<file path="src/rtl/rx_uart_frame_engine_pkg.sv">
// rx_uart_frame_engine_pkg: shared parity encodings, Rx FSM state type and parity check helper.
// Revision: 1.0
`default_nettype none
`timescale 1ns/1ps

package rx_uart_frame_engine_pkg;

  localparam int PARITY_NONE = 0;
  localparam int PARITY_EVEN = 1;
  localparam int PARITY_ODD  = 2;

  typedef enum logic [2:0] {
    ST_IDLE   = 3'd0,
    ST_START  = 3'd1,
    ST_DATA   = 3'd2,
    ST_PARITY = 3'd3,
    ST_STOP   = 3'd4
  } rx_state_t;

  // data_xor is the XOR of all received data bits; pbit is the received parity bit.
  function automatic logic parity_fail(input int mode, input logic data_xor, input logic pbit);
    case (mode)
      PARITY_EVEN: return data_xor ^ pbit;
      PARITY_ODD:  return ~(data_xor ^ pbit);
      default:     return 1'b0;
    endcase
  endfunction

endpackage

`default_nettype wire

</file>
<file path="src/rtl/rx_uart_frame_engine_if.sv">
// rx_uart_frame_engine_if: received-word valid/ready handshake with per-word error flags.
// Revision: 1.0
`default_nettype none
`timescale 1ns/1ps

interface rx_uart_frame_engine_if #(
  parameter int DATA_WIDTH = 8
);
  logic [DATA_WIDTH-1:0] rx_data;
  logic                  rx_valid;
  logic                  rx_ready;
  logic                  parity_error;
  logic                  framing_error;
  logic                  overrun_error;

  modport master (
    output rx_data, rx_valid, parity_error, framing_error, overrun_error,
    input  rx_ready
  );

  modport slave (
    input  rx_data, rx_valid, parity_error, framing_error, overrun_error,
    output rx_ready
  );
endinterface

`default_nettype wire

</file>
<file path="src/rtl/rx_uart_frame_engine_sampler.sv">
// rx_uart_frame_engine_sampler: tick divider, bit-phase counter and 3-sample majority vote.
// Revision: 1.0
`default_nettype none
`timescale 1ns/1ps

module rx_uart_frame_engine_sampler #(
  parameter int OVERSAMPLE = 16,
  parameter int CLK_DIV    = 1
) (
  input  wire logic clk,
  input  wire logic reset,
  input  wire logic enable,
  input  wire logic serial,
  output logic      bit_valid,
  output logic      bit_value,
  output logic      phase_wrap
);

  localparam int DIV_W = (CLK_DIV > 1) ? $clog2(CLK_DIV) : 1;
  localparam int PH_W  = $clog2(OVERSAMPLE);
  localparam int MID   = OVERSAMPLE / 2;

  localparam logic [DIV_W-1:0] DIV_LAST = DIV_W'(CLK_DIV - 1);
  localparam logic [PH_W-1:0]  PH_LAST  = PH_W'(OVERSAMPLE - 1);
  localparam logic [PH_W-1:0]  PH_S0    = PH_W'(MID - 1);
  localparam logic [PH_W-1:0]  PH_S1    = PH_W'(MID);
  localparam logic [PH_W-1:0]  PH_S2    = PH_W'(MID + 1);

  logic [DIV_W-1:0] div_cnt;
  logic [PH_W-1:0]  phase;
  logic             samp0;
  logic             samp1;
  logic             tick;

  assign tick = enable && (div_cnt == DIV_LAST);

  // Counters are held at zero while disabled so a new frame always starts at phase 0.
  always_ff @(posedge clk or posedge reset) begin
    if (reset) begin
      div_cnt <= '0;
      phase   <= '0;
      samp0   <= 1'b0;
      samp1   <= 1'b0;
    end else if (!enable) begin
      div_cnt <= '0;
      phase   <= '0;
    end else begin
      div_cnt <= tick ? '0 : div_cnt + DIV_W'(1);
      if (tick) begin
        phase <= (phase == PH_LAST) ? '0 : phase + PH_W'(1);
        if (phase == PH_S0) samp0 <= serial;
        if (phase == PH_S1) samp1 <= serial;
      end
    end
  end

  // The third sample is the live line value on the resolving tick.
  assign bit_valid  = tick && (phase == PH_S2);
  assign bit_value  = (samp0 & samp1) | (samp0 & serial) | (samp1 & serial);
  assign phase_wrap = tick && (phase == PH_LAST);

endmodule

`default_nettype wire

</file>
<file path="src/rtl/rx_uart_frame_engine.sv">
// rx_uart_frame_engine: parametrised UART receive FSM, shift register, error flags and output handshake.
// Revision: 1.0
`default_nettype none
`timescale 1ns/1ps

module rx_uart_frame_engine
  import rx_uart_frame_engine_pkg::*;
#(
  parameter int DATA_WIDTH  = 8,
  parameter int OVERSAMPLE  = 16,
  parameter int CLK_DIV     = 1,
  parameter int PARITY_MODE = 0,
  parameter int STOP_BITS   = 1
) (
  input  wire logic clk,
  input  wire logic reset,
  input  wire logic serial_in_synced,
  output logic      busy,
  rx_uart_frame_engine_if.master rx
);

  localparam int               BIT_W     = $clog2(DATA_WIDTH);
  localparam logic [BIT_W-1:0] BIT_LAST  = BIT_W'(DATA_WIDTH - 1);
  localparam logic             STOP_LAST = (STOP_BITS == 2);

  rx_state_t state;
  rx_state_t next_state;

  logic                  line_q;
  logic [BIT_W-1:0]      bit_cnt;
  logic                  stop_cnt;
  logic [DATA_WIDTH-1:0] shreg;
  logic                  data_xor;
  logic                  pbit;
  logic                  ferr_acc;
  logic                  commit_pend;

  logic                  data_q;
  logic [DATA_WIDTH-1:0] word_q;
  logic                  perr_q;
  logic                  ferr_q;
  logic                  oerr_q;

  logic bit_valid;
  logic bit_value;
  logic phase_wrap;

  logic start_frame;
  logic shift_en;
  logic par_en;
  logic stop_vote;
  logic bit_inc;
  logic stop_inc;
  logic frame_done;

  rx_uart_frame_engine_sampler #(
    .OVERSAMPLE (OVERSAMPLE),
    .CLK_DIV    (CLK_DIV)
  ) u_sampler (
    .clk        (clk),
    .reset      (reset),
    .enable     (state != ST_IDLE),
    .serial     (serial_in_synced),
    .bit_valid  (bit_valid),
    .bit_value  (bit_value),
    .phase_wrap (phase_wrap)
  );

  always_ff @(posedge clk or posedge reset) begin
    if (reset) state <= ST_IDLE;
    else       state <= next_state;
  end

  always_comb begin
    next_state  = state;
    start_frame = 1'b0;
    shift_en    = 1'b0;
    par_en      = 1'b0;
    stop_vote   = 1'b0;
    bit_inc     = 1'b0;
    stop_inc    = 1'b0;
    frame_done  = 1'b0;
    case (state)
      ST_IDLE: begin
        if (line_q && !serial_in_synced) begin
          next_state  = ST_START;
          start_frame = 1'b1;
        end
      end
      ST_START: begin
        // The vote precedes the wrap, so reaching the wrap implies a valid start bit.
        if (bit_valid && bit_value) next_state = ST_IDLE;
        else if (phase_wrap)        next_state = ST_DATA;
      end
      ST_DATA: begin
        shift_en = bit_valid;
        if (phase_wrap) begin
          if (bit_cnt == BIT_LAST)
            next_state = (PARITY_MODE != PARITY_NONE) ? ST_PARITY : ST_STOP;
          else
            bit_inc = 1'b1;
        end
      end
      ST_PARITY: begin
        par_en = bit_valid;
        if (phase_wrap) next_state = ST_STOP;
      end
      ST_STOP: begin
        if (bit_valid) begin
          stop_vote = 1'b1;
          // Leave on the final vote rather than the bit end so the next start edge is not missed.
          if (stop_cnt == STOP_LAST) begin
            next_state = ST_IDLE;
            frame_done = 1'b1;
          end
        end else if (phase_wrap) begin
          stop_inc = 1'b1;
        end
      end
      default: next_state = ST_IDLE;
    endcase
  end

  always_ff @(posedge clk or posedge reset) begin
    if (reset) begin
      line_q      <= 1'b0;
      bit_cnt     <= '0;
      stop_cnt    <= 1'b0;
      shreg       <= '0;
      data_xor    <= 1'b0;
      pbit        <= 1'b0;
      ferr_acc    <= 1'b0;
      commit_pend <= 1'b0;
    end else begin
      line_q      <= serial_in_synced;
      commit_pend <= frame_done;
      if (start_frame) begin
        bit_cnt  <= '0;
        stop_cnt <= 1'b0;
        data_xor <= 1'b0;
        pbit     <= 1'b0;
        ferr_acc <= 1'b0;
      end
      if (shift_en) begin
        shreg    <= {bit_value, shreg[DATA_WIDTH-1:1]};
        data_xor <= data_xor ^ bit_value;
      end
      if (bit_inc)                 bit_cnt  <= bit_cnt + BIT_W'(1);
      if (par_en)                  pbit     <= bit_value;
      if (stop_vote && !bit_value) ferr_acc <= 1'b1;
      if (stop_inc)                stop_cnt <= 1'b1;
    end
  end

  // A commit wins over a same-cycle acceptance; otherwise an accepted word drops valid and its overrun.
  always_ff @(posedge clk or posedge reset) begin
    if (reset) begin
      data_q <= 1'b0;
      word_q <= '0;
      perr_q <= 1'b0;
      ferr_q <= 1'b0;
      oerr_q <= 1'b0;
    end else if (commit_pend) begin
      if (!data_q || rx.rx_ready) begin
        data_q <= 1'b1;
        word_q <= shreg;
        perr_q <= parity_fail(PARITY_MODE, data_xor, pbit);
        ferr_q <= ferr_acc;
        oerr_q <= 1'b0;
      end else begin
        oerr_q <= 1'b1;
      end
    end else if (data_q && rx.rx_ready) begin
      data_q <= 1'b0;
      oerr_q <= 1'b0;
    end
  end

  assign rx.rx_valid      = data_q;
  assign rx.rx_data       = word_q;
  assign rx.parity_error  = perr_q;
  assign rx.framing_error = ferr_q;
  assign rx.overrun_error = oerr_q;
  assign busy             = (state != ST_IDLE);

endmodule

`default_nettype wire

</file>
<file path="src/flat_wrapper.sv">
// flat-port wrapper written by rule: the top's interface ports become plain ports
module rx_uart_frame_engine_flat import rx_uart_frame_engine_pkg::*;
#(
  parameter int DATA_WIDTH  = 8,
  parameter int OVERSAMPLE  = 16,
  parameter int CLK_DIV     = 1,
  parameter int PARITY_MODE = 0,
  parameter int STOP_BITS   = 1
)
  (clk, reset, serial_in_synced, busy, rx_rx_data, rx_rx_valid, rx_parity_error, rx_framing_error, rx_overrun_error, rx_rx_ready);
  rx_uart_frame_engine_if #(.DATA_WIDTH(DATA_WIDTH)) rx_i ();
  input  wire logic clk;
  input  wire logic reset;
  input  wire logic serial_in_synced;
  output logic busy;
  output wire logic [$bits(rx_i.rx_data)-1:0] rx_rx_data;
  output wire logic [$bits(rx_i.rx_valid)-1:0] rx_rx_valid;
  output wire logic [$bits(rx_i.parity_error)-1:0] rx_parity_error;
  output wire logic [$bits(rx_i.framing_error)-1:0] rx_framing_error;
  output wire logic [$bits(rx_i.overrun_error)-1:0] rx_overrun_error;
  input wire logic [$bits(rx_i.rx_ready)-1:0] rx_rx_ready;
  assign rx_rx_data = rx_i.rx_data;
  assign rx_rx_valid = rx_i.rx_valid;
  assign rx_parity_error = rx_i.parity_error;
  assign rx_framing_error = rx_i.framing_error;
  assign rx_overrun_error = rx_i.overrun_error;
  assign rx_i.rx_ready = rx_rx_ready;
  rx_uart_frame_engine #(.DATA_WIDTH(DATA_WIDTH), .OVERSAMPLE(OVERSAMPLE), .CLK_DIV(CLK_DIV), .PARITY_MODE(PARITY_MODE), .STOP_BITS(STOP_BITS)) u_core (.clk(clk), .reset(reset), .serial_in_synced(serial_in_synced), .busy(busy), .rx(rx_i));
endmodule
</file>
<file path="config.mk">
export PLATFORM = asap7
export DESIGN_NAME = rx_uart_frame_engine_flat
export DESIGN_NICKNAME = d
export VERILOG_FILES = /design/src/rtl/rx_uart_frame_engine_pkg.sv /design/src/rtl/rx_uart_frame_engine_if.sv /design/src/rtl/rx_uart_frame_engine_sampler.sv /design/src/rtl/rx_uart_frame_engine.sv /design/src/flat_wrapper.sv
export SDC_FILE = /design/constraint.sdc
export NUM_CORES = 1
export LEC_CHECK = 0
export BUFFER_PORTS_ARGS = -buffer_cell BUFx4_ASAP7_75t_R
export CAP_MARGIN = 20
export CORE_MARGIN = 1.5
export CORE_UTILIZATION = 50
export CORNER = TC
export DETAILED_ROUTE_END_ITERATION = 8
export PLACE_DENSITY = 0.8
export SYNTH_ARGS = -nofsm -noshare
export SYNTH_HDL_FRONTEND = slang
export SYNTH_HIERARCHICAL = 1
export SYNTH_MINIMUM_KEEP_SIZE = 0
export SYNTH_SLANG_ARGS = --single-unit
</file>
<file path="constraint.sdc">
# times in ps, capacitances in fF
create_clock -name clk -period 390 [get_ports clk]
set_input_delay 19.5 -clock clk [delete_from_list [all_inputs] [get_ports clk]]
set_output_delay 19.5 -clock clk [all_outputs]
set_load 3 [all_outputs]
</file>
# Yosys cells after proc, flatten, opt, wreduce, memory -nomap -nowiden
# Cells that the tools add are included.
[word_totals] register_bits=36 input_bits=4 out_inout_bits=13 word_cells=102
[op_classes] add_sub_neg=3 n_eq_ne=18 n_mux=38 bitwise_logic=6 reduce_logical=22
[ops] op="$mux W3" count=10
[ops] op="$mux W1" count=24
[ops] op="$pmux W3 S5" count=1
[ops] op="$eq A4 B4 Y1 const B" count=3
[ops] op="$mux W4" count=3
[ops] op="$ne A2 B1 Y1 const B" count=6
[ops] op="$reduce_bool A2 Y1" count=4
[ops] op="$logic_and A1 B1 Y1" count=7
[ops] op="$reduce_and A7 Y1" count=1
[ops] op="$eq A3 B2 Y1 const B" count=2
[ops] op="$eq A3 B3 Y1 const B" count=2
[ops] op="$reduce_and A3 Y1" count=2
[ops] op="$add A4 B1 Y4 const B" count=1
[ops] op="$eq A4 B3 Y1 const B" count=1
[ops] op="$ne A2 B2 Y1 const B" count=2
[ops] op="$reduce_and A2 Y1" count=2
[ops] op="$add A3 B1 Y3 const B" count=1
[ops] op="$and A1 B1 Y1" count=3
[ops] op="$eq A3 B1 Y1 const B" count=1
[ops] op="$logic_not A1 Y1" count=3
[ops] op="$logic_not A3 Y1" count=1
[ops] op="$ne A3 B1 Y1 const B" count=1
[ops] op="$reduce_bool A3 Y1" count=1
[ops] op="$or A1 B1 Y1" count=2
[ops] op="other kinds (3)" count=3

# Logic depth before layout (Yosys ltp)
# Gate-level depths: netlist (run 1).
[logic_depth] depth_word=7 depth_mapped=10 depth_no_buf=9

# Hierarchy
# The synthesis (run 1) kept the hierarchy.
[by_module_without_submodules] mod="rx_uart_frame_engine" instances=1 cells_per_inst=131 area_each_um2=19.741 seq_area_each_um2=10.993
[by_module_without_submodules] mod="rx_uart_frame_engine_sampler" instances=1 cells_per_inst=35 area_each_um2=4.666 seq_area_each_um2=2.274

# Worst setup path before layout (run 1)
# Ideal clock, no wire load.
[synth_path] path_kind="register to register" start="register u_core.state[0]" end="register u_core.state[1]" setup_ps=28.1 arrival_time_ps=329.9 t_required_ps=361.9 setup_slack_ps=32.1 path_stages_with_launch=9 n_path_buf=0 period_less_slack_ps=357.9 path_cell_list="DFFASRHQNx1 AND3x2 INVx1 AND5x1 AO21x1 AOI211x1 OR4x1 OR4x1 OAI21x1"
[synth_via] elab_chain_len=6 elab_cells_between_ends=20 cone_classes="11 x eq/ne; 2 x mux; 7 x reduce/logical"
[synth_lines] element="from (decl)" line="rx_uart_frame_engine.sv:26" rtl="rx_state_t state;"
[synth_lines] element="from (signal assigned)" line="rx_uart_frame_engine.sv:71" rtl="else state <= next_state;"
[synth_lines] element="$reduce_bool A3 Y1 (*)"
[synth_lines] element="named net busy" line="flat_wrapper.sv:15" rtl="output logic busy;"
[synth_lines] element="$logic_and A1 B1 Y1 (*)" line="rx_uart_frame_engine_sampler.sv:35" rtl="assign tick = enable && (div_cnt == DIV_LAST);"
[synth_lines] element="$logic_and A1 B1 Y1 (*)" line="rx_uart_frame_engine_sampler.sv:58" rtl="assign bit_valid = tick && (phase == PH_S2);"
[synth_lines] element="named net u_core.bit_valid" line="rx_uart_frame_engine.sv:44" rtl="logic bit_valid;"
[synth_lines] element="$logic_and A1 B1 Y1" line="rx_uart_frame_engine.sv:92" rtl="if (bit_valid && bit_value) next_state = ST_IDLE;"
[synth_lines] element="$ne A3 B1 Y1 (no line) / $mux W3 (equally long branches)"
[synth_lines] element="$reduce_and A7 Y1 (no line) / $pmux W3 S5 (equally long branches)"
# Mark *: on every way through the listed nets, which the timed path passes. The rest lies on a longest branch.
# A chain may end at the register's enable or synchronous reset.

# Worst setup path in the final report (run 1)
[layout_path] start="register u_core.state[0]" end="register u_core.state[1]"
[layout_via] elab_chain_len=6 elab_cells_between_ends=20 cone_classes="11 x eq/ne; 2 x mux; 7 x reduce/logical"
[layout_lines] element="$reduce_bool A3 Y1 (*)" line="rx_uart_frame_engine.sv:62" rtl=".enable (state != ST_IDLE),"
[layout_lines] element="$logic_and A1 B1 Y1 (*)" line="rx_uart_frame_engine_sampler.sv:35"
[layout_lines] element="$logic_and A1 B1 Y1 (*)" line="rx_uart_frame_engine_sampler.sv:58"
[layout_lines] element="named net u_core.bit_valid" line="rx_uart_frame_engine.sv:44"
[layout_lines] element="$logic_and A1 B1 Y1" line="rx_uart_frame_engine.sv:92"
[layout_lines] element="$ne A3 B1 Y1 (no line) / $mux W3 (equally long branches)"
[layout_lines] element="$reduce_and A7 Y1 (no line) / $pmux W3 S5 (equally long branches)"
# Marked as above.

==> results.md, run 1 <==
* Post-Route WL at 359 um
* Adder-Cell Fraction of Synth Area at 0.00538
* Post-CTS Setup Bufs at 0
* GP Congestion at 0.485
* Sw Pwr at 0.0000883 W
* I/O pin count at 17
* DR vias at 1538
* # diodes at 0
* Fillers at 245
* Power Internal at 0.000145 W
* DRT Pass-1 Iters at 3
* Share of cells above drive strength 1 at 0.261
* DP HPWL at 264 um
* Syn Area/Cell at 0.147 sq um
* All-layer global routing usage at 0.0485
* Crit end category: flip-flop
* Layout Cells excl Fill at 276
* 1st-iter DRT viols at 41
* Power, Total at 0.000233 W
* RSZ-0062 raised after global routing: false
* Die Area at 99.7 sq um
* Final setup vio count at 0
* Slew Viols, Final at 0
* Vias in the first global route at 1404
* Overflow after GRT at 0
* Synth warnings at 34
* Pwr per Cell Area at 7800 nW/um^2
* Compound-Gate Fraction of Synth Area at 0.156
* Combinational family with the most area after synthesis: simple AND/OR/NAND/NOR gates
* CTS Buffer Depth at 2
* Wire length on M2 at 153 um
* M3 wire length at 170 um
* Worst path arrival time at 376 ps
* Rows at 25
* Run status: finished, final reports clean
* Post-route minimum period at 340 ps
* Rel. slew slack at 0.243
* Clock Latency Late Sink at 53 ps
* FF-to-FF path depth at 8
* Clock power frac at 0.297
* WS Path Type: flip-flop to flip-flop
* Maxcap violations at 0
* Comb pwr share at 0.307
* Global-route wire length before repair at 619 um
* Initial Util at 0.519
* Register area share after synthesis at 0.544
* Root Buffer: BUFx2
* Highest metal used: M5
* Sequential power share at 0.396
* CP most frequent cell: OR4x1
* CTS tree: done
* Worst vdd ir at 1.63 mV
* Avg WL per Cell at 1.30 um
* TritonCTS Buffers at 5
* Synth unique cells at 32
* Fin crit share at 0.873
* Final ANT Viol Nets at 0
* Via density at 5.57
* Syn Inst Count at 166
* Fmax at 2940 MHz
* LEAKAGE at 21.5 nW
* Area occupied by multi-input gates at 8.97 sq um
* Core ar. at 47.0 sq um
* Register Area at 13.3 sq um
* Net Sw Frac at 0.378
* CP peak stage delay at 84 ps
* Synth Register Bits at 35
* Post_cts resized at 0
* Clock slew at reported path FFs at 36 ps
* Fin. Hold Viols at 0
* Crit-path cells: AND3x2 > INVx1 > AND5x1 > AO21x1 > AOI211x1 > OR4x1 > OR4x1 > OAI21x1
* Placed cell count at 262
* Worst EP required at 426 ps
* Hold Path Class: input pin to async pin
* # clock sinks at 35
* Die Span X at 9.99 um
* Final net count at 229
* Port-buffer cells at 15
* Area fraction in and, or, nand and nor cells after synthesis at 0.193
* Setup Skew at 5.90 ps
* # H-tree levels at 2
* Post-Syn Area at 24.4 sq um
* Largest net degree at the start of global routing at 30
* Slew @ Worst Pin at 242 ps
* XOR/XNOR Fraction of Synth Area at 0.0131
* M4 WL at 25 um
* # DRC at 0
* Setup TNS at 0 ps
* Setup crit start kind: flip-flop
* Slowest-stage cell, CP: DFFASRHQNx1
* Die height at 9.99 um
* CP max FO at 6
* Area added between synthesis and finish at 22.5%
-- synth_stat cells --
cell,instances,share of area
BUFx6f,1,0.0060
AOI22x1,1,0.0060
INVx1,35,0.063
AOI21x1,6,0.029
AO21x1,3,0.011
XNOR2x2,1,0.0066
NAND3x1,1,0.0066
AND4x2,2,0.0096
MAJx2,1,0.0054
AND5x1,1,0.0048
NOR2x1,4,0.014
NAND2x1,14,0.050
OR3x1,6,0.022
AND2x2,2,0.0072
TIELOx1,1,0.0018
DFFASRHQNx1,35,0.54
XOR2x2,1,0.0066
AO32x1,2,0.0096
AND3x1,10,0.036
AOI211x1,2,0.014
OA21x2,15,0.063
OR5x1,1,0.0048
BUFx3,1,0.0036
NAND2x2,1,0.0060
AND3x2,1,0.0042
OR4x1,3,0.013
OR2x2,2,0.0072
BUFx2,3,0.0090
OAI21x1,5,0.024
INVx2,1,0.0024
TIEHIx1,2,0.0036
AND4x1,2,0.0084
-- per-layer routing --
layer / up-vias / GRT usage
M5: 0 / 0.0211
M4: 13 / 0.0171
M7: - / 0
M1: 615 / -
M6: 0 / 0
M2: 846 / 0.108
M3: 64 / 0.0916
-- what timing repair did --
| action | 4_1_cts | 5_1_grt |
|---|---|---|
| setup endpoints to repair | 0 | 0 |
| hold buffers | 6 | 0 |
| endpoints found under the hold margin | 9 | 0 |
-- cells by family (layout without fill, tap and decap cells) --
logic type      count (synthesis)  in the layout
other cells                     3             36
fa+ha+maj                       1              1
compound gates                 34             34
simple gates                   50             50
flops                          35             35
buf+inv                        41             68
xor+xnor                        2              2
-- registers in the layout, indices dropped and copies added, names as in the netlist --
name,cells
u_core/bit_cnt,3
u_core/commit_pend,1
u_core/ferr_acc,1
u_core/line_q,1
u_core/rx.framing_error,1
u_core/rx.overrun_error,1
u_core/rx.rx_data,8
u_core/rx.rx_valid,1
u_core/shreg,8
u_core/state,3
u_core/stop_cnt,1
u_core/u_sampler/phase,4
u_core/u_sampler/samp0,1
u_core/u_sampler/samp1,1
-- per-stage QoR --
step	setup WS (ps)	area (sq um)	hold slack, ps	util
after CTS	47.4	29.9	7.30	0.636
after global routing	39.2	29.9	5.81	0.636
after global placement	52.0	28.6	36.1	0.609
after detailed placement	49.5	28.6	35.9	0.609
after floorplan	32.1	25.9	9.12	-
final	49.6	29.9	9.95	0.636
-- final cells by class --
cell class,count,area share
flip-flops and latches,35,0.444
multi-input cells,87,0.300
repair buffers,24,0.0746
inverters,36,0.0531
tie cells,36,0.0527
well taps,50,0.0488
clock buffers,7,0.0249
clock inverters,1,0.00244
-- path summary, 6_finish.rpt --
| check | startpoint | endpoint | slack [ps] |
|---|---|---|---|
| max in group asynchronous | reset | u_core/rx.rx_data[7] | 299 |
| setup reg to reg | u_core/state[0] | u_core/state[1] | 50 |
| setup / recovery | u_core/state[0] | u_core/state[1] | 50 |
| min in group clk | serial_in_synced | u_core/line_q | 10 |
| hold reg to reg | u_core/bit_cnt[2] | u_core/bit_cnt[2] | 55 |
| hold / removal | reset | u_core/u_sampler/phase[2] | 10 |
-- critical path, delay by kind of cell (launching register included) --
family / cells / cell delay, ps
simple gates: 4 / 170
flops: 1 / 84
compound gates: 3 / 56
buf+inv: 1 / 14
-- placed cells by master, fill, tap and decap left out, types with 2 or more instances in the layout --
cell type    instances
BUFx4               15
OR4x1                3
AND4x2               2
AOI211x1             2
OA21x2              15
INVx1               35
AOI21x1              6
NAND2x1             14
AO21x1               3
NOR2x1               4
OR3x1                6
OR2x2                2
BUFx2               11
DFFASRHQNx1         35
AO32x1               2
OAI21x1              5
AND3x1              10
AND2x2               2
AND4x1               2
BUFx3                3
TIEHIx1             35
-- power groups by stage --
stage | registers, W | clock network (W) | logic [W]
after global placement | 0.0000947 | 0 | 0.0000699
after detailed placement | 0.0000949 | 0 | 0.0000705
after CTS | 0.0000926 | 0.0000700 | 0.0000720
final | 0.0000925 | 0.0000692 | 0.0000716
after floorplan | 0.0000935 | 0 | 0.0000593
after global routing | 0.0000934 | 0.0000735 | 0.0000753
(Power assumes the default switching activity.)
==> inputs of run 2 (changes only) <==
- BUFFER_PORTS_ARGS: -buffer_cell BUFx4_ASAP7_75t_R -> not set
- DONT_BUFFER_PORTS: not set -> 1
- PLACE_DENSITY: 0.8 -> 0.77
==> run 2 against run 1 <==
Global-route usage about the same; final cell count decreased by 3.3%; fmax increased by 0.97%; combinational power is 0.6% higher; clock power decreased by 7.5%; design area down 3.8%; utilization is 2.4 points lower; flip-flop and latch count stayed put; clock skew down 1.1 ps; via count decreased by 1.8%; register-to-register slack improved by 3 ps; clock-buffer cell count decreased by 1; highest routed layer unchanged.
==> results.md, run 2 (synthesis results as in run 1) <==
* Fin. Hold Viols at 0 (unchanged)
* Crit end category: flip-flop
* CP endpoint: u_core/state[1]
* Hold Path Class: input pin to flip-flop
* Comb pwr share at 0.318 (+0.011)
* Rows at 25 (unchanged)
* Wire length on M2 at 141 um (-7.8%)
* Setup crit start kind: flip-flop
* M3 wire length at 175 um (+2.9%)
* I/O pin count at 17 (unchanged)
* Root Buffer: BUFx2
* Fillers at 251 (+2.4%)
* CTS Buffer Depth at 2 (unchanged)
* TritonCTS Buffers at 5 (unchanged)
* All-layer global routing usage at 0.0486 (+0.0000718)
* Crit path from: u_core/state[1]
* Post-route minimum period at 337 ps (-3.28 ps)
* Worst path arrival time at 373 ps (-3 ps)
* Hold Path Depth at 3
* Largest net degree at the start of global routing at 30 (unchanged)
* Area occupied by multi-input gates at 8.97 sq um (unchanged)
* Fin crit share at 0.864 (-0.00841)
* Vias in the first global route at 1427 (+1.6%)
* Post_cts resized at 0 (unchanged)
* Pwr per Cell Area at 7880 nW/um^2 (+1.0%)
* Share of cells above drive strength 1 at 0.230 (-0.0306)
* Post-CTS Setup Bufs at 0 (unchanged)
* CTS tree: done
* Dpl cell area at 27.3 sq um (-4.7%)
* DR vias at 1511 (-1.8%)
* Clock slew at reported path FFs at 34 ps (-2 ps)
* 1st-iter DRT viols at 19 (-54%)
* RSZ-0062 raised after global routing: false
* Net Sw Frac at 0.397 (+0.0190)
* Overflow after GRT at 0 (unchanged)
* Setup Skew at 4.77 ps (-1.13 ps)
* Post-route cell area at 28.8 sq um (-3.8%)
* Port-buffer cells at 0 (-15)
* Clock power frac at 0.282 (-0.015)
* LEAKAGE at 19.2 nW (-11%)
* Rel. slew slack at 0.225 (-0.0187)
* Avg WL per Cell at 1.35 um (+3.9%)
* Most frequent cells in the layout: INVx1, DFFASRHQNx1, TIEHIx1, BUFx2, OA21x2
* DP HPWL at 269 um (+1.9%)
* Worst r2r src: u_core/state[1]
* Final setup vio count at 0 (unchanged)
* Slew @ Worst Pin at 248 ps (+5.99 ps)
* CP max FO at 7 (+1)
* Final ANT Viol Nets at 0 (unchanged)
* WS Path Type: flip-flop to flip-flop
* M4 WL at 36 um (+44%)
* RR Endpoint: u_core/state[1]
* Worst vdd ir at 2.10 mV (+29%)
* GP Congestion at 0.492 (+1.5%)
* Register Area at 13.3 sq um (unchanged)
* Clock Latency Late Sink at 52 ps (about the same)
* Die height at 9.99 um (unchanged)
* # DRC at 0 (unchanged)
* Slew Viols, Final at 0 (unchanged)
* Area added between synthesis and finish at 17.9%
* Final Core Density at 0.612 (-0.0242)
* Die Span X at 9.99 um (unchanged)
* Post-Route WL at 361 um (+0.56%)
* Maxcap violations at 0 (unchanged)
* Setup TNS at 0 ps (unchanged)
* Core ar. at 47.0 sq um (unchanged)
* # clock sinks at 35 (unchanged)
* Fmax at 2970 MHz (+0.97%)
* FF-to-FF path depth at 10 (+2)
* Power Internal at 0.000137 W (-5.8%)
* R2r setup slk at 53 ps (+3 ps)
* Final net count at 220 (-3.9%)
* Worst EP required at 426 ps (about the same)
* Global-route wire length before repair at 629 um (+1.6%)
* Die Area at 99.7 sq um (unchanged)
* Run status: finished, final reports clean
* Initial Util at 0.519 (unchanged)
* Sw Pwr at 0.0000901 W (+2.1%)
* Sequential power share at 0.400 (+0.004)
* # H-tree levels at 2 (unchanged)
* # diodes at 0 (unchanged)
* DRT Pass-1 Iters at 4 (+1)
* Via density at 5.66 (+1.6%)
==> run 2: layer usage <==
layer	share of wire	up-vias	GRT usage
M6	0	0	0
M5	0.022	0	0.0169
M2	0.39	831	0.105
M3	0.48	72	0.0954
M1	-	597	-
M7	0	-	0
M4	0.10	11	0.0196
==> run 2: through the flow <==
stage | worst slack [ps] | power (W) | hold slack [ps] | cells
floorplan | 32.1 | 0.000153 | 9.12 | 199
global placement | 56.0 | 0.000162 | 9.39 | 249
detailed placement | 52.4 | 0.000163 | 9.45 | 249
CTS | 53.0 | 0.000228 | 2.40 | 267
global route | 42.4 | 0.000235 | 1.09 | 267
finish | 52.9 | 0.000227 | 3.32 | 267
==> run 2: worst min path at each step <==
stage,startpoint,endpoint,slack (ps)
finish,serial_in_synced,u_core/line_q,3
global route,serial_in_synced,u_core/line_q,1
CTS,serial_in_synced,u_core/line_q,2
detailed placement,serial_in_synced,u_core/line_q,9
global placement,serial_in_synced,u_core/line_q,9
floorplan,serial_in_synced,u_core/line_q,9
==> run 2: what timing repair did <==
item,in CTS,in global routing
hold buffers,10,0
setup endpoints to repair,0,0
endpoints found under the hold margin,16,0
==> run 2: critical path, cell delays in order (launching register included) <==
cell	delay, ps
DFFASRHQNx1	84
AND3x2	32
INVx1	12
BUFx3	27
INVx1	14
OR3x1	30
INVx1	13
AOI211x1	12
OR4x1	44
OR4x1	42
OAI21x1	10
==> run 2: power groups by stage <==
stage | registers (W) | clock network [W] | logic [W]
final | 0.0000908 | 0.0000640 | 0.0000720
after global routing | 0.0000915 | 0.0000681 | 0.0000757
after CTS | 0.0000907 | 0.0000652 | 0.0000718
after detailed placement | 0.0000931 | 0 | 0.0000698
after global placement | 0.0000933 | 0 | 0.0000691
after floorplan | 0.0000935 | 0 | 0.0000593
==> run 2: area by class of cell <==
| type | instances | share of cell area |
|---|---|---|
| clock buffers | 6 | 0.0198 |
| repair buffers | 15 | 0.0405 |
| flip-flops and latches | 35 | 0.461 |
| well taps | 50 | 0.0507 |
| multi-input cells | 87 | 0.312 |
| tie cells | 36 | 0.0547 |
| clock inverters | 2 | 0.00608 |
| inverters | 36 | 0.0552 |
==> inputs of run 3 (changes only) <==
==> constraint.sdc (replaced) <==
# times in ps, capacitances in fF
create_clock -name clk -period 390 [get_ports clk]
set_input_delay 0 -clock clk [delete_from_list [all_inputs] [get_ports clk]]
set_output_delay 0 -clock clk [all_outputs]
set_load 3 [all_outputs]
==> run 3 against run 2 <==
Fmax about the same; clock power about the same; first-iteration DRC count unchanged; design area up 0.76%; utilization up 0.47 points; die area unchanged; final cell count up 1.1%; global-route usage about the same; via count down 0.93%; sequential share of layout area down 0.35 points; combinational power up 0.6%; critical path type unchanged; largest power group unchanged.
==> results.md, run 3 (synthesis results as in run 1) <==
* Port-buffer cells at 0 (unchanged)
* Final net count at 223 (+1.4%)
* TritonCTS Buffers at 5 (unchanged)
* Post-Route WL at 361 um (unchanged)
* Post_cts resized at 0 (unchanged)
* DP HPWL at 269 um (unchanged)
* Rel. slew slack at 0.242 (+0.0180)
* CTS tree: done
* Share of cells above drive strength 1 at 0.241 (+0.0105)
* GP Congestion at 0.492 (unchanged)
* Hold Crit Start: serial_in_synced
* Placed cell count at 249 (unchanged)
* Initial Util at 0.519 (unchanged)
* Final ANT Viol Nets at 0 (unchanged)
* Net Sw Frac at 0.397 (-0.000406)
* Die height at 9.99 um (unchanged)
* Overflow after GRT at 0 (unchanged)
* 1st-iter DRT viols at 19 (unchanged)
* Power, Total at 0.000227 W (+0.21%)
* Die Area at 99.7 sq um (unchanged)
* Via density at 5.54 (-2.0%)
* Area added between synthesis and finish at 18.8%
* Fin crit share at 0.864 (about the same)
* All-layer global routing usage at 0.0490 (+0.000359)
* Comb pwr share at 0.319 (about the same)
* Setup crit start kind: flip-flop
* Largest net degree at the start of global routing at 30 (unchanged)
* Final setup vio count at 0 (unchanged)
* Vias in the first global route at 1454 (+1.9%)
* Clock slew at reported path FFs at 35 ps (about the same)
* Clock Latency Late Sink at 52 ps (about the same)
* # H-tree levels at 2 (unchanged)
* WS Path Type: flip-flop to flip-flop
* Post-route minimum period at 337 ps (+0.0338 ps)
* Crit path from: u_core/state[1]
* CTS Buffer Depth at 2 (unchanged)
* Sw Pwr at 0.0000902 W (+0.10%)
* LEAKAGE at 19.4 nW (+1.1%)
* Place WS at 52.4 ps (unchanged)
* Setup Skew at 4.57 ps (-0.194 ps)
* Setup ws final at 52.9 ps (-0.0338 ps)
* RSZ-0062 raised after global routing: false
* Root Buffer: BUFx2
* Maxcap violations at 0 (unchanged)
* Worst EP required at 426 ps (about the same)
* Crit end category: flip-flop
* Avg WL per Cell at 1.34 um (-1.1%)
* CP most frequent cell: INVx1
* # DRC at 0 (unchanged)
* Power Internal at 0.000137 W (+0.27%)
* Run status: finished, final reports clean
* Most frequent cells in the layout: INVx1, DFFASRHQNx1, TIEHIx1, BUFx2, OA21x2
* Layout Cells excl Fill at 270 (+1.1%)
* CP peak stage delay at 84 ps (about the same)
* Sequential power share at 0.399 (about the same)
* # clock sinks at 35 (unchanged)
* Core ar. at 47.0 sq um (unchanged)
* DR vias at 1497 (-0.93%)
* Cell family contributing the most delay on the critical path: simple AND/OR/NAND/NOR gates
* CP max FO at 7 (unchanged)
* Slew Viols, Final at 0 (unchanged)
* Die Span X at 9.99 um (unchanged)
* Setup TNS at 0 ps (unchanged)
* CP Buf/Inv Count at 4 (unchanged)
* Slew @ Worst Pin at 242 ps (-5.75 ps)
* Worst r2r src: u_core/state[1]
* Rows at 25 (unchanged)
* I/O pin count at 17 (unchanged)
* Fin. Hold Viols at 0 (unchanged)
* Clock power frac at 0.282 (about the same)
* Crit-path cells: AND3x2 > INVx1 > BUFx3 > INVx1 > OR3x1 > INVx1 > AOI211x1 > OR4x1 > OR4x1 > OAI21x1
* Worst vdd ir at 2.09 mV (-0.18%)
* Hold Path Class: input pin to flip-flop
* Worst path arrival time at 374 ps (about the same)
* DRT Pass-1 Iters at 4 (unchanged)
* Global-route wire length before repair at 638 um (+1.4%)
* Pwr per Cell Area at 7840 nW/um^2 (-0.55%)
* # diodes at 0 (unchanged)
* Slowest-stage cell, CP: DFFASRHQNx1
* Fmax at 2970 MHz (about the same)
[run 3: changes by cell type in the layout (fill, tap and decap cells not counted), sizes merged]
cell,previous run,this run
BUF,21,24
[run 3: final cells by class]
class / count / area (sq um)
multi-input cells: 87 / 8.97
clock inverters: 2 / 0.175
flip-flops and latches: 35 / 13.3
well taps: 50 / 1.46
tie cells: 36 / 1.57
repair buffers: 18 / 1.39
inverters: 36 / 1.59
clock buffers: 6 / 0.569
fillers: 252 / 18.0
[run 3: repair_timing]
item / CTS / global route
endpoints found under the hold margin: 47 / 0
setup buffers: 0 / 0
hold buffers: 13 / 0
[run 3: worst paths after layout]
| check | cells after the start | endpoint | slack [ps] |
|---|---|---|---|
| min in group asynchronous | 6 | u_core/u_sampler/phase[3] | 10 |
| worst min-delay path | 4 | u_core/line_q | 2 |
| max in group asynchronous | 3 | u_core/shreg[1] | 326 |
| worst max register to register | 10 | u_core/state[1] | 53 |
| worst max-delay path | 10 | u_core/state[1] | 53 |
| worst min register to register | 1 | u_core/bit_cnt[2] | 54 |
[run 3: worst reg2reg max path, delay by kind of cell (launching register included)]
family          cells  stage delay [ps]
simple gates        4              149
flops               1               84
buf+inv             4               66
compound gates      2               22
[run 3: through the flow]
stage,area [sq um],hold WS (ps),utilization
3_3_place_gp,27.3,-10.1,0.580
2_1_floorplan,25.9,-10.4,-
5_1_grt,29.0,1.94,0.616
6_report,29.0,1.78,0.616
3_5_place_dp,27.3,-10.1,0.580
4_1_cts,29.0,1.38,0.616
[run 3: metal layers]
metal	GRT usage	up-vias	routed length, um	part of all wire
M7	0	-	0	0
M6	0	0	0	0
M5	0.0169	0	9	0.025
M4	0.0192	11	32	0.089
M3	0.0982	56	177	0.49
M2	0.104	827	142	0.39
M1	-	603	-	-
[run 3: power groups by stage]
stage                     Combinational, W  Clock [W]  Sequential [W]
final                            0.0000724  0.0000640       0.0000908
after global placement           0.0000691          0       0.0000933
after detailed placement         0.0000698          0       0.0000931
after global routing             0.0000764  0.0000681       0.0000915
after CTS                        0.0000724  0.0000652       0.0000907
after floorplan                  0.0000593          0       0.0000935
